--- config.mk ---
export PLATFORM = ihp-sg13g2
export DESIGN_NAME = dmem_responder
export DESIGN_NICKNAME = d
export VERILOG_FILES = /design/src/rtl/dmem_responder.sv
export SDC_FILE = /design/constraint.sdc
export NUM_CORES = 2
export LEC_CHECK = 0
export BUFFER_PORTS_ARGS = -buffer_cell sg13g2_buf_4
export CELL_PAD_IN_SITES_DETAIL_PLACEMENT = 1
export CELL_PAD_IN_SITES_GLOBAL_PLACEMENT = 1
export CORE_MARGIN = 20
export CORE_UTILIZATION = 30
export CTS_CLUSTER_DIAMETER = 80
export CTS_CLUSTER_SIZE = 8
export DETAILED_ROUTE_END_ITERATION = 16
export GPL_TIMING_DRIVEN = 0
export PLACE_DENSITY_LB_ADDON = 0.1
export SLEW_MARGIN = 25
export SYNTH_ARGS = -nofsm -noshare
export SYNTH_HDL_FRONTEND = slang
export SYNTH_SLANG_ARGS = --single-unit
--- constraint.sdc ---
create_clock -name clock -period 2.1 [get_ports clock]
set_clock_uncertainty 0.15 [all_clocks]
set_input_delay 0.105 -clock clock [delete_from_list [all_inputs] [get_ports clock]]
set_output_delay 0.105 -clock clock [all_outputs]
set_load 0.03 [all_outputs]
--- src/rtl/dmem_responder.sv ---
// Data-memory responder: 256 x 16 RAM serving the CPU MEM-stage data port,
// with a host request/acknowledge port (read, write, clear-all) that is
// serviced only while the CPU is held (enable low).
//
// state   | meaning
// --------+-------------------------------------------------------------
// S_IDLE  | waiting; host request accepted only when enable=0
// S_CLEAR | sweeping cnt over the array, zeroing one word per enable-low cycle
// S_ACK   | one-cycle completion pulse on h_ack, then back to S_IDLE
module dmem_responder #(
  parameter int ADDR_W = 8,
  parameter int DATA_W = 16
) (
  input  logic              clock,
  input  logic              reset,
  input  logic              enable,
  input  logic [ADDR_W-1:0] d_addr,
  input  logic [DATA_W-1:0] d_dataout,
  input  logic              d_we,
  output logic [DATA_W-1:0] d_datain,
  input  logic              h_req,
  input  logic              h_we,
  input  logic              h_clr,
  input  logic [ADDR_W-1:0] h_addr,
  input  logic [DATA_W-1:0] h_wdata,
  output logic [DATA_W-1:0] h_rdata,
  output logic              h_ack,
  output logic              h_busy
);

  localparam int DEPTH = 1 << ADDR_W;
  localparam logic [ADDR_W-1:0] CNT_LAST = '1;

  typedef enum logic [1:0] {
    S_IDLE  = 2'd0,
    S_CLEAR = 2'd1,
    S_ACK   = 2'd2
  } state_t;

  state_t            state_q, state_d;
  logic [ADDR_W-1:0] cnt_q, cnt_d;
  logic [DATA_W-1:0] h_rdata_q, h_rdata_d;

  logic [DATA_W-1:0] mem [DEPTH];

  // Single RAM write port: CPU stores only while enable=1, host writes only
  // while enable=0, so the two sources never collide.
  logic              mem_we;
  logic [ADDR_W-1:0] mem_waddr;
  logic [DATA_W-1:0] mem_wdata;

  // Host writes are also blocked in a reset cycle so an aborted clear stops
  // exactly where reset caught it.
  logic host_ok;

  assign host_ok  = !enable && !reset;
  assign d_datain = mem[d_addr];
  assign h_rdata  = h_rdata_q;
  assign h_ack    = (state_q == S_ACK);
  assign h_busy   = (state_q != S_IDLE);

  // Next-state, counter, read-data capture and RAM write-port selection.
  always_comb begin
    state_d   = state_q;
    cnt_d     = cnt_q;
    h_rdata_d = h_rdata_q;
    mem_we    = enable && d_we;
    mem_waddr = d_addr;
    mem_wdata = d_dataout;

    case (state_q)
      S_IDLE: begin
        if (host_ok && h_req) begin
          if (h_clr) begin
            cnt_d   = '0;
            state_d = S_CLEAR;
          end else if (h_we) begin
            mem_we    = 1'b1;
            mem_waddr = h_addr;
            mem_wdata = h_wdata;
            state_d   = S_ACK;
          end else begin
            h_rdata_d = mem[h_addr];
            state_d   = S_ACK;
          end
        end
      end
      S_CLEAR: begin
        if (host_ok) begin
          mem_we    = 1'b1;
          mem_waddr = cnt_q;
          mem_wdata = '0;
          cnt_d     = cnt_q + 1'b1;
          if (cnt_q == CNT_LAST) begin
            state_d = S_ACK;
          end
        end
      end
      S_ACK: begin
        state_d = S_IDLE;
      end
      default: begin
        state_d = S_IDLE;
      end
    endcase
  end

  // Control state registers with synchronous reset.
  always_ff @(posedge clock) begin
    if (reset) begin
      state_q   <= S_IDLE;
      cnt_q     <= '0;
      h_rdata_q <= '0;
    end else begin
      state_q   <= state_d;
      cnt_q     <= cnt_d;
      h_rdata_q <= h_rdata_d;
    end
  end

  // RAM array write; contents survive reset.
  always_ff @(posedge clock) begin
    if (mem_we) begin
      mem[mem_waddr] <= mem_wdata;
    end
  end

endmodule

--- ihp-sg13g2_excerpts/config.mk ---
# From ihp-sg13g2/config.mk (excerpt)
# The design's config.mk overrides what is set with ?=.
export DONT_USE_CELLS += \
sg13g2_lgcp_1 \
sg13g2_sighold \
sg13g2_slgcp_1 \
sg13g2_dfrbp_2
export IO_PLACER_V ?= Metal2
export IO_PLACER_H ?= Metal3
export MIN_ROUTING_LAYER    ?= Metal2
export MAX_ROUTING_LAYER    ?= Metal5
--- ihp-sg13g2_excerpts/tech.lef ---
# From ihp-sg13g2/lef/sg13g2_tech.lef (excerpt)
LAYER Metal1
  TYPE ROUTING ;
  DIRECTION HORIZONTAL ;
  PITCH 0.42 ;
  WIDTH 0.16 ;
END Metal1
LAYER Metal2
  TYPE ROUTING ;
  DIRECTION VERTICAL ;
  PITCH 0.48 ;
  WIDTH 0.20 ;
END Metal2
LAYER Metal3
  TYPE ROUTING ;
  DIRECTION HORIZONTAL ;
  PITCH 0.42 ;
  WIDTH 0.20 ;
END Metal3
LAYER Metal4
  TYPE ROUTING ;
  DIRECTION VERTICAL ;
  PITCH 0.48 ;
  WIDTH 0.20 ;
END Metal4
LAYER Metal5
  TYPE ROUTING ;
  DIRECTION HORIZONTAL ;
  PITCH 0.42 ;
  WIDTH 0.20 ;
END Metal5
# From ihp-sg13g2/lef/sg13g2_stdcell.lef (excerpt)
SITE CoreSite
  CLASS CORE ;
  SIZE 0.48 BY 3.78 ;
END CoreSite
--- ihp-sg13g2_excerpts/setRC.tcl ---
# From ihp-sg13g2/setRC.tcl (excerpt)
# Resistance in kohm and capacitance in pF, per um of wire. Final timing uses extracted values instead.
set_layer_rc -layer Metal2 -resistance 2.53519E-03 -capacitance 1.69121E-04
set_layer_rc -layer Metal3 -resistance 1.54329E-03 -capacitance 1.82832E-04
set_layer_rc -layer Metal4 -resistance 6.31424E-04 -capacitance 1.66454E-04
set_layer_rc -layer Metal5 -resistance 6.84051E-04 -capacitance 8.57431E-05
set_wire_rc -signal -resistance 2.07259E-03 -capacitance 1.73072E-04
set_wire_rc -clock -resistance 2.48603E-03 -capacitance 1.44812E-04
--- ihp-sg13g2_excerpts/cells.lib ---
/* Parts of the Liberty data used for synthesis and timing (excerpt, values as in the source). It
   holds, for a selection of cell families, the type with the most total area after synthesis. It
   also covers part of the worst setup path after synthesis. Delay tables are given for some arcs of
   that path. Where several tables fit an arc's edges, the slowest sets its delay; tables that set
   no delay on this path are left out. Everything else is left out. */
/* ihp-sg13g2/lib/sg13g2_stdcell_typ_1p20V_25C.lib */
library (sg13g2_stdcell_typ_1p20V_25C) {
  delay_model : table_lookup;
  capacitive_load_unit (1,pf);
  leakage_power_unit : "1pW";
  time_unit : "1ns";
  voltage_unit : "1V";
  nom_temperature : 25;
  nom_voltage : 1.2;
  operating_conditions (sg13g2_stdcell_typ_1p20V_25C) {
    process : 1;
    temperature : 25;
    voltage : 1.2;
  }
  lu_table_template (TIMING_DELAY_7x7ds1) {
    variable_1 : input_net_transition;
    variable_2 : total_output_net_capacitance;
  }
  cell (sg13g2_a21o_2) {
    area : 14.5152;
    pin (X) {
      direction : "output";
      function : "((A1*A2)+B1)";
      timing () {
        related_pin : "A2";
        timing_sense : positive_unate;
        timing_type : combinational;
        when : "!B1";
        cell_rise (TIMING_DELAY_7x7ds1) {
          index_1 ("0.0186, 0.0966, 0.174, 0.3294, 0.6408, 1.263, 2.5074");
          index_2 ("0.001, 0.0468, 0.078, 0.1296, 0.216, 0.36, 0.6");
          values ( \
            "0.0900747, 0.167416, 0.211549, 0.283616, 0.403707, 0.603208, 0.934935", \
            "0.124156, 0.202096, 0.246234, 0.318293, 0.438209, 0.637695, 0.969691", \
            "0.149722, 0.229063, 0.273381, 0.345436, 0.465369, 0.66495, 0.996824", \
            "0.188454, 0.271042, 0.315094, 0.387195, 0.507055, 0.706463, 1.0386", \
            "0.245533, 0.334261, 0.378575, 0.450272, 0.570085, 0.769418, 1.10161", \
            "0.321702, 0.424072, 0.469333, 0.54099, 0.65999, 0.859163, 1.19016", \
            "0.418851, 0.542019, 0.590278, 0.66265, 0.783008, 0.982274, 1.31298" \
          );
        }
      }
    }
    pin (A1) {
      direction : "input";
      capacitance : 0.00289873;
    }
    pin (A2) {
      direction : "input";
      capacitance : 0.00289238;
    }
    pin (B1) {
      direction : "input";
      capacitance : 0.00274853;
    }
  }
  cell (sg13g2_a21oi_1) {
    area : 9.072;
    cell_leakage_power : 114.477;
    pin (Y) {
      direction : "output";
      function : "!((A1*A2)+B1)";
    }
    pin (A1) {
      direction : "input";
      capacitance : 0.00301392;
    }
    pin (A2) {
      direction : "input";
      capacitance : 0.00304949;
    }
    pin (B1) {
      direction : "input";
      capacitance : 0.00287829;
    }
  }
  cell (sg13g2_buf_8) {
    area : 23.5872;
    pin (X) {
      direction : "output";
      function : "A";
      timing () {
        related_pin : "A";
        timing_sense : positive_unate;
        timing_type : combinational;
        cell_rise (TIMING_DELAY_7x7ds1) {
          index_1 ("0.0186, 0.0966, 0.174, 0.3294, 0.6408, 1.263, 2.5074");
          index_2 ("0.001, 0.1872, 0.312, 0.5184, 0.864, 1.44, 2.4");
          values ( \
            "0.0558704, 0.128711, 0.172578, 0.244419, 0.365035, 0.565099, 0.898737", \
            "0.0936785, 0.167695, 0.211413, 0.283443, 0.403843, 0.604508, 0.938082", \
            "0.118276, 0.194256, 0.23788, 0.309986, 0.430223, 0.630608, 0.964049", \
            "0.153844, 0.234287, 0.277558, 0.348997, 0.468887, 0.668695, 1.00243", \
            "0.202884, 0.292883, 0.335451, 0.406911, 0.526009, 0.725633, 1.05896", \
            "0.269509, 0.377137, 0.419155, 0.489546, 0.608051, 0.806617, 1.13888", \
            "0.359444, 0.487487, 0.536873, 0.606497, 0.725066, 0.923544, 1.25452" \
          );
        }
      }
    }
    pin (A) {
      direction : "input";
      capacitance : 0.00856578;
    }
  }
  cell (sg13g2_dfrbpq_1) {
    area : 48.9888;
    cell_leakage_power : 510.516;
    pin (Q) {
      direction : "output";
      function : "IQ";
    }
    pin (CLK) {
      direction : "input";
      capacitance : 0.00276968;
    }
    pin (D) {
      direction : "input";
      capacitance : 0.00141962;
    }
    pin (RESET_B) {
      direction : "input";
      capacitance : 0.00508666;
    }
    ff (IQ,IQN) {
      clear : "RESET_B'";
      clocked_on : "CLK";
      next_state : "D";
    }
  }
  cell (sg13g2_mux4_1) {
    area : 38.1024;
    cell_leakage_power : 464.975;
    pin (X) {
      direction : "output";
      function : "(A0*(!S0*!S1))+(A1*(S0*!S1))+(A2*(!S0*S1))+(A3*(S0*S1))";
    }
    pin (A0) {
      direction : "input";
      capacitance : 0.0027824;
    }
    pin (A1) {
      direction : "input";
      capacitance : 0.00275974;
    }
    pin (A2) {
      direction : "input";
      capacitance : 0.00278105;
    }
    pin (A3) {
      direction : "input";
      capacitance : 0.00284281;
    }
    pin (S0) {
      direction : "input";
      capacitance : 0.00824878;
    }
    pin (S1) {
      direction : "input";
      capacitance : 0.00501805;
    }
  }
  cell (sg13g2_nand3_1) {
    area : 9.072;
    pin (Y) {
      direction : "output";
      function : "!(A*B*C)";
      timing () {
        related_pin : "C";
        timing_sense : negative_unate;
        timing_type : combinational;
        cell_fall (TIMING_DELAY_7x7ds1) {
          index_1 ("0.0186, 0.0966, 0.174, 0.3294, 0.6408, 1.263, 2.5074");
          index_2 ("0.001, 0.0234, 0.039, 0.0648, 0.108, 0.18, 0.3");
          values ( \
            "0.0571511, 0.192513, 0.285443, 0.439264, 0.696317, 1.12471, 1.839", \
            "0.0828929, 0.223763, 0.317191, 0.471129, 0.728545, 1.15743, 1.87152", \
            "0.099889, 0.250183, 0.344842, 0.499122, 0.756678, 1.18554, 1.8998", \
            "0.123249, 0.295429, 0.395541, 0.55316, 0.811579, 1.24064, 1.95658", \
            "0.153729, 0.37037, 0.482429, 0.65214, 0.919915, 1.35218, 2.06685", \
            "0.191117, 0.4857, 0.621321, 0.817591, 1.11162, 1.56554, 2.29138", \
            "0.248953, 0.650458, 0.832689, 1.07665, 1.42319, 1.93123, 2.70611" \
          );
        }
      }
    }
    pin (A) {
      direction : "input";
      capacitance : 0.00287977;
    }
    pin (B) {
      direction : "input";
      capacitance : 0.00300949;
    }
    pin (C) {
      direction : "input";
      capacitance : 0.00297917;
    }
  }
  cell (sg13g2_nor2_1) {
    area : 7.2576;
    cell_leakage_power : 82.9235;
    pin (Y) {
      direction : "output";
      function : "!(A+B)";
    }
    pin (A) {
      direction : "input";
      capacitance : 0.00304068;
    }
    pin (B) {
      direction : "input";
      capacitance : 0.00291906;
    }
  }
}
**Cells and area after synthesis, for the excerpt's cell types**

Cells by type:

| library cell | count | area (um2) |
|---|---|---|
| dfrbpq_1 | 4122 | 201931.8 |
| mux4_1 | 2192 | 83520.5 |
| nor2_1 | 3160 | 22934.0 |
| a21oi_1 | 2137 | 19386.9 |
| buf_8 | 723 | 17053.5 |
| nand3_1 | 126 | 1143.1 |
| a21o_2 | 1 | 14.5 |
| types not in the excerpt (33) | 7358 | 86108.9 |
| all cells | 19819 | 432093.2 |

**Slew, load and delay along the worst setup path after synthesis**

OpenSTA, ideal clock, no wires.

- Path kind: input port to flip-flop
- Input arrival: 0.1050 ns

Arcs:

| library cell | arc | transitions | input slew (ns) | fanout | load capacitance (pF) | arc delay (ns) |
|---|---|---|---|---|---|---|
| buf_8 | A -> X | fall -> fall | 0.0000 | 4 | 0.0103 | 0.0574 |
| or2_1 | A -> X | fall -> fall | 0.0189 | 1 | 0.0084 | 0.1143 |
| buf_8 | A -> X | fall -> fall | 0.0435 | 7 | 0.0221 | 0.0824 |
| or3_1 | B -> X | fall -> fall | 0.0247 | 1 | 0.0036 | 0.1388 |
| buf_4 | A -> X | fall -> fall | 0.0359 | 2 | 0.0198 | 0.0838 |
| buf_16 | A -> X | fall -> fall | 0.0306 | 10 | 0.0296 | 0.0739 |
| o21ai_1 | A2 -> Y | fall -> rise | 0.0219 | 2 | 0.0060 | 0.0952 |
| a21o_2 | A2 -> X | rise -> rise | 0.0962 | 1 | 0.0087 | 0.1371 |
| buf_8 | A -> X | rise -> rise | 0.0371 | 3 | 0.0093 | 0.0681 |
| nand3_1 | C -> Y | rise -> fall | 0.0192 | 1 | 0.0036 | 0.0727 |
| buf_4 | A -> X | fall -> fall | 0.0580 | 2 | 0.0252 | 0.0982 |
| buf_16 | A -> X | fall -> fall | 0.0351 | 9 | 0.1071 | 0.0899 |
| buf_16 | A -> X | fall -> fall | 0.0362 | 10 | 0.0436 | 0.0791 |
| or4_1 | A -> X | fall -> fall | 0.0247 | 1 | 0.0084 | 0.2172 |
| buf_8 | A -> X | fall -> fall | 0.0594 | 5 | 0.0560 | 0.1020 |
| buf_16 | A -> X | fall -> fall | 0.0374 | 10 | 0.0305 | 0.0773 |
| o21ai_1 | A1 -> Y | fall -> rise | 0.0223 | 1 | 0.0014 | 0.0711 |

- Arrival: 1.7636 ns
- Required time: 1.8221 ns
- Setup slack: 0.0585 ns

==> flow_metrics.env <==
export IMPL_outcome="complete, but fails checks"
export IMPL_violations="max-capacitance violations, max-fanout violations, negative setup slack"
export IMPL_cp_arrival_ns=4.73
export IMPL_power_per_cell_area_mw_per_mm2=473
export IMPL_antenna_violating_nets_post_route=0
export IMPL_critical_path_class="in -> out"
export IMPL_min_period_ns=4.98
export IMPL_synthesis_area_per_instance_um2=21.8
export IMPL_fmax_ghz=0.201
export IMPL_drive_gt1_share_pct=21.2
export IMPL_cts_num_sinks=4122
export IMPL_first_global_vias=211237
export IMPL_drv_fanout=67
export IMPL_ys_seq_area_share_pct=46.7
export IMPL_final_cell_mix="sg13g2_tiehi (4,122), sg13g2_dfrbpq_1 (4,113), sg13g2_nor2_1 (3,151)"
export IMPL_die_width_mm=1.24
export IMPL_iteration_0_drc_markers=54169
export IMPL_dpl_cell_count=26469
export IMPL_final_max_slew_viol_count=0
export IMPL_vdd_ir_drop_max_mv=20.0
export IMPL_tap_cell_count=0
export IMPL_total_power_mw=262
export IMPL_fin_nets=27593
export IMPL_worst_path_max_fanout=12
export IMPL_finalWeightedCongestion=0.776
export IMPL_fin_util_pct=38.6
export IMPL_detail_route_vias_per_cell=9.31
export IMPL_setup_viol=4136
export IMPL_synth_top_area_share_pct=46.7
export IMPL_mostFrequentLayoutCell="sg13g2_tiehi"
export IMPL_post_route_drc_count=0
export IMPL_synthesis_area_mm2=0.432
export IMPL_antenna_found_initial=308
export IMPL_grt_start_max_net_pins=17
export IMPL_floorplan_die_height_mm=1.24
export IMPL_grt_overflow=0
export IMPL_worstSetupEndpointType="primary output"
export IMPL_drt_total_wl_mm=3680
export IMPL_placement_rows=316
export IMPL_detail_route_wl_per_cell_um=130
export IMPL_fin_crit_sh_pct=237
export IMPL_measured_slew_at_the_worst_slew_check_pin_ns=1.99
export IMPL_hold_path_class="in -> reg"
export IMPL_die_area_mm2=1.54
export IMPL_floorplan_io_pins=89
export IMPL_place_hpwl_mm=3130
export IMPL_layout_setup_ws_ns=-2.88
export IMPL_grt_setup_unrepaired="yes"
export IMPL_tritoncts_clock_tree="built"
export IMPL_layout_area_overhead_vs_synth_pct=27.9
export IMPL_critPathRequiredTime_ns=1.85
export IMPL_global_route_usage_total_pct=29.4
export IMPL_final_fill_count=93323
export IMPL_clk_latency_worst_skew_pair_ns=0.73
export IMPL_non_filler_cells_in_the_finished_layout=28322
export IMPL_max_clock_path_buffers=5
export IMPL_cts_buffers=769
export IMPL_drt_pass1_iter_count=9
export IMPL_via_count=263582
export IMPL_synth_ff_latch_count=4122
export IMPL_post_synthesis_cell_count=19819
export IMPL_clk_root_buffer_cell="sg13g2_buf_16"
export IMPL_setup_worst_path_start_class="input port"
export IMPL_ys_types=40
export IMPL_ys_top_cells_by_area="sg13g2_dfrbpq_1 (47%), sg13g2_mux4_1 (19%), sg13g2_nor2_1 (5.3%), sg13g2_a21oi_1 (4.5%), sg13g2_buf_8 (3.9%)"
export IMPL_yosys_warnings=1
export IMPL_grt_first_pass_wirelength_mm=4180
export IMPL_core_area_mm2=1.43
export IMPL_max_capacitance_violation_count=13
export IMPL_placement_io_buffers=70
export IMPL_post_synth_top_area_cell="sg13g2_dfrbpq_1"
export IMPL_finalHoldViolCount=0
export IMPL_initial_core_util_pct=30.2
export IMPL_max_slew_margin_pct=20.5
export IMPL_cts_htree_levels=7
export IMPL_p_leak_nw=57500
export IMPL_cts_reportedPaths_clkPinSlew_ns=0.03
-- kinds of logic after synthesis --
group	Yosys count	synth area share, %
AOI/OAI and AO/OA	5148	12.4
xor gates and xnor gates	6	0.0202
buffers and inverters	2510	9.96
DFF	4122	46.7
muxes	2413	20.3
other	1	0.00168
and+or+nand+nor	5619	10.6
-- cell usage after synthesis (all sizes together) --
master	instances
inv	27
o21ai	1558
nand2	1332
tiehi	1
and2	51
nand2b	399
a21o	34
xnor2	1
a221oi	137
nor2	3178
mux2	221
nor3	45
and4	2
nor2b	77
nand3b	8
buf	2483
dfrbpq	4122
mux4	2192
or2	34
and3	21
nand3	126
or4	8
a22oi	210
or3	11
nand4	120
a21oi	3209
nor4	207
xor2	5
-- path summary, 6_finish.rpt --
| check | slack, ns | endpoint | start | depth (start not counted) |
|---|---|---|---|---|
| worst max-delay path | -2.88 | d_datain[6] | d_addr[5] | 11 |
| worst min-delay path | 0.08 | mem[158][0]$_DFFE_PP_ | d_addr[1] | 11 |
| worst max register to register | -2.62 | mem[195][14]$_DFFE_PP_ | state_q[1]$_SDFFE_PP0P_ | 17 |
| worst min register to register | 0.14 | mem[168][15]$_DFFE_PP_ | mem[168][15]$_DFFE_PP_ | 2 |
-- critical path, cell delays in order --
cell,delay (ns)
sg13g2_buf_2,0.23
sg13g2_buf_2,0.28
sg13g2_buf_4,0.30
sg13g2_buf_2,0.30
sg13g2_buf_2,0.51
sg13g2_nor2_2,0.21
sg13g2_a22oi_1,0.33
sg13g2_nand3_1,0.52
sg13g2_a22oi_1,0.70
sg13g2_nand3_1,0.84
sg13g2_buf_4,0.25
-- registers in the layout (all words and copies together) (netlist names) --
name     count
state_q      2
mem       4096
h_rdata     16
cnt_q        8
-- per-stage QoR --
step | TNS [ns] | hold WS, ns | worst slack [ns] | area [um^2]
floorplan | 0 | 0.0686 | 0.0585 | 462000
finish | -7950.66 | 0.0754 | -2.88 | 553000
CTS | -8216.90 | -0.273 | -2.41 | 539000
global placement | -7672.57 | 0.0907 | -4.21 | 463000
global route | -6101.67 | -0.198 | -2.62 | 551000
detailed placement | - | 0.0950 | -6.00 | 488000
-- final cells by class --
| type | count | area (um^2) | area share (%) |
|---|---|---|---|
| flip-flops and latches | 4122 | 202000 | 36.5 |
| multi-input cells | 13186 | 188000 | 33.9 |
| plain buffers | 2481 | 51100 | 9.25 |
| clock buffers | 873 | 39100 | 7.07 |
| repair buffers | 2828 | 39100 | 7.07 |
| tie cells | 4122 | 29900 | 5.41 |
| diodes | 534 | 2910 | 0.526 |
| clock inverters | 149 | 1030 | 0.186 |
| inverters | 27 | 161 | 0.0292 |
-- layer usage --
metal / global-route usage (%) / vias up / wire length [um] / part of all wire (%)
Metal5: 8.62 / - / 382000 / 10
Metal4: 18.3 / 13245 / 736000 / 20
Metal3: 44.6 / 33565 / 1450000 / 39
Metal2: 46.9 / 126822 / 1120000 / 30
Metal1: - / 89950 / - / -
-- power breakdown --
part           internal, mW  total, mW  switching, mW
clock network          60.0       92.4           32.3
registers               117        124           6.58
logic                  14.5       45.7           31.2
-- timing repair --
item / 4_1_cts / 5_1_grt
hold endpoints to repair: 744 / 61
hold buffers: 59 / 6
gates resized for setup: 1790 / 1116
endpoints found under the setup margin: 4131 / 4136
pin swaps: 75 / 101
cloned: 0 / 0
setup buffers: 64 / 176
Power figures use the tool's default switching activity.
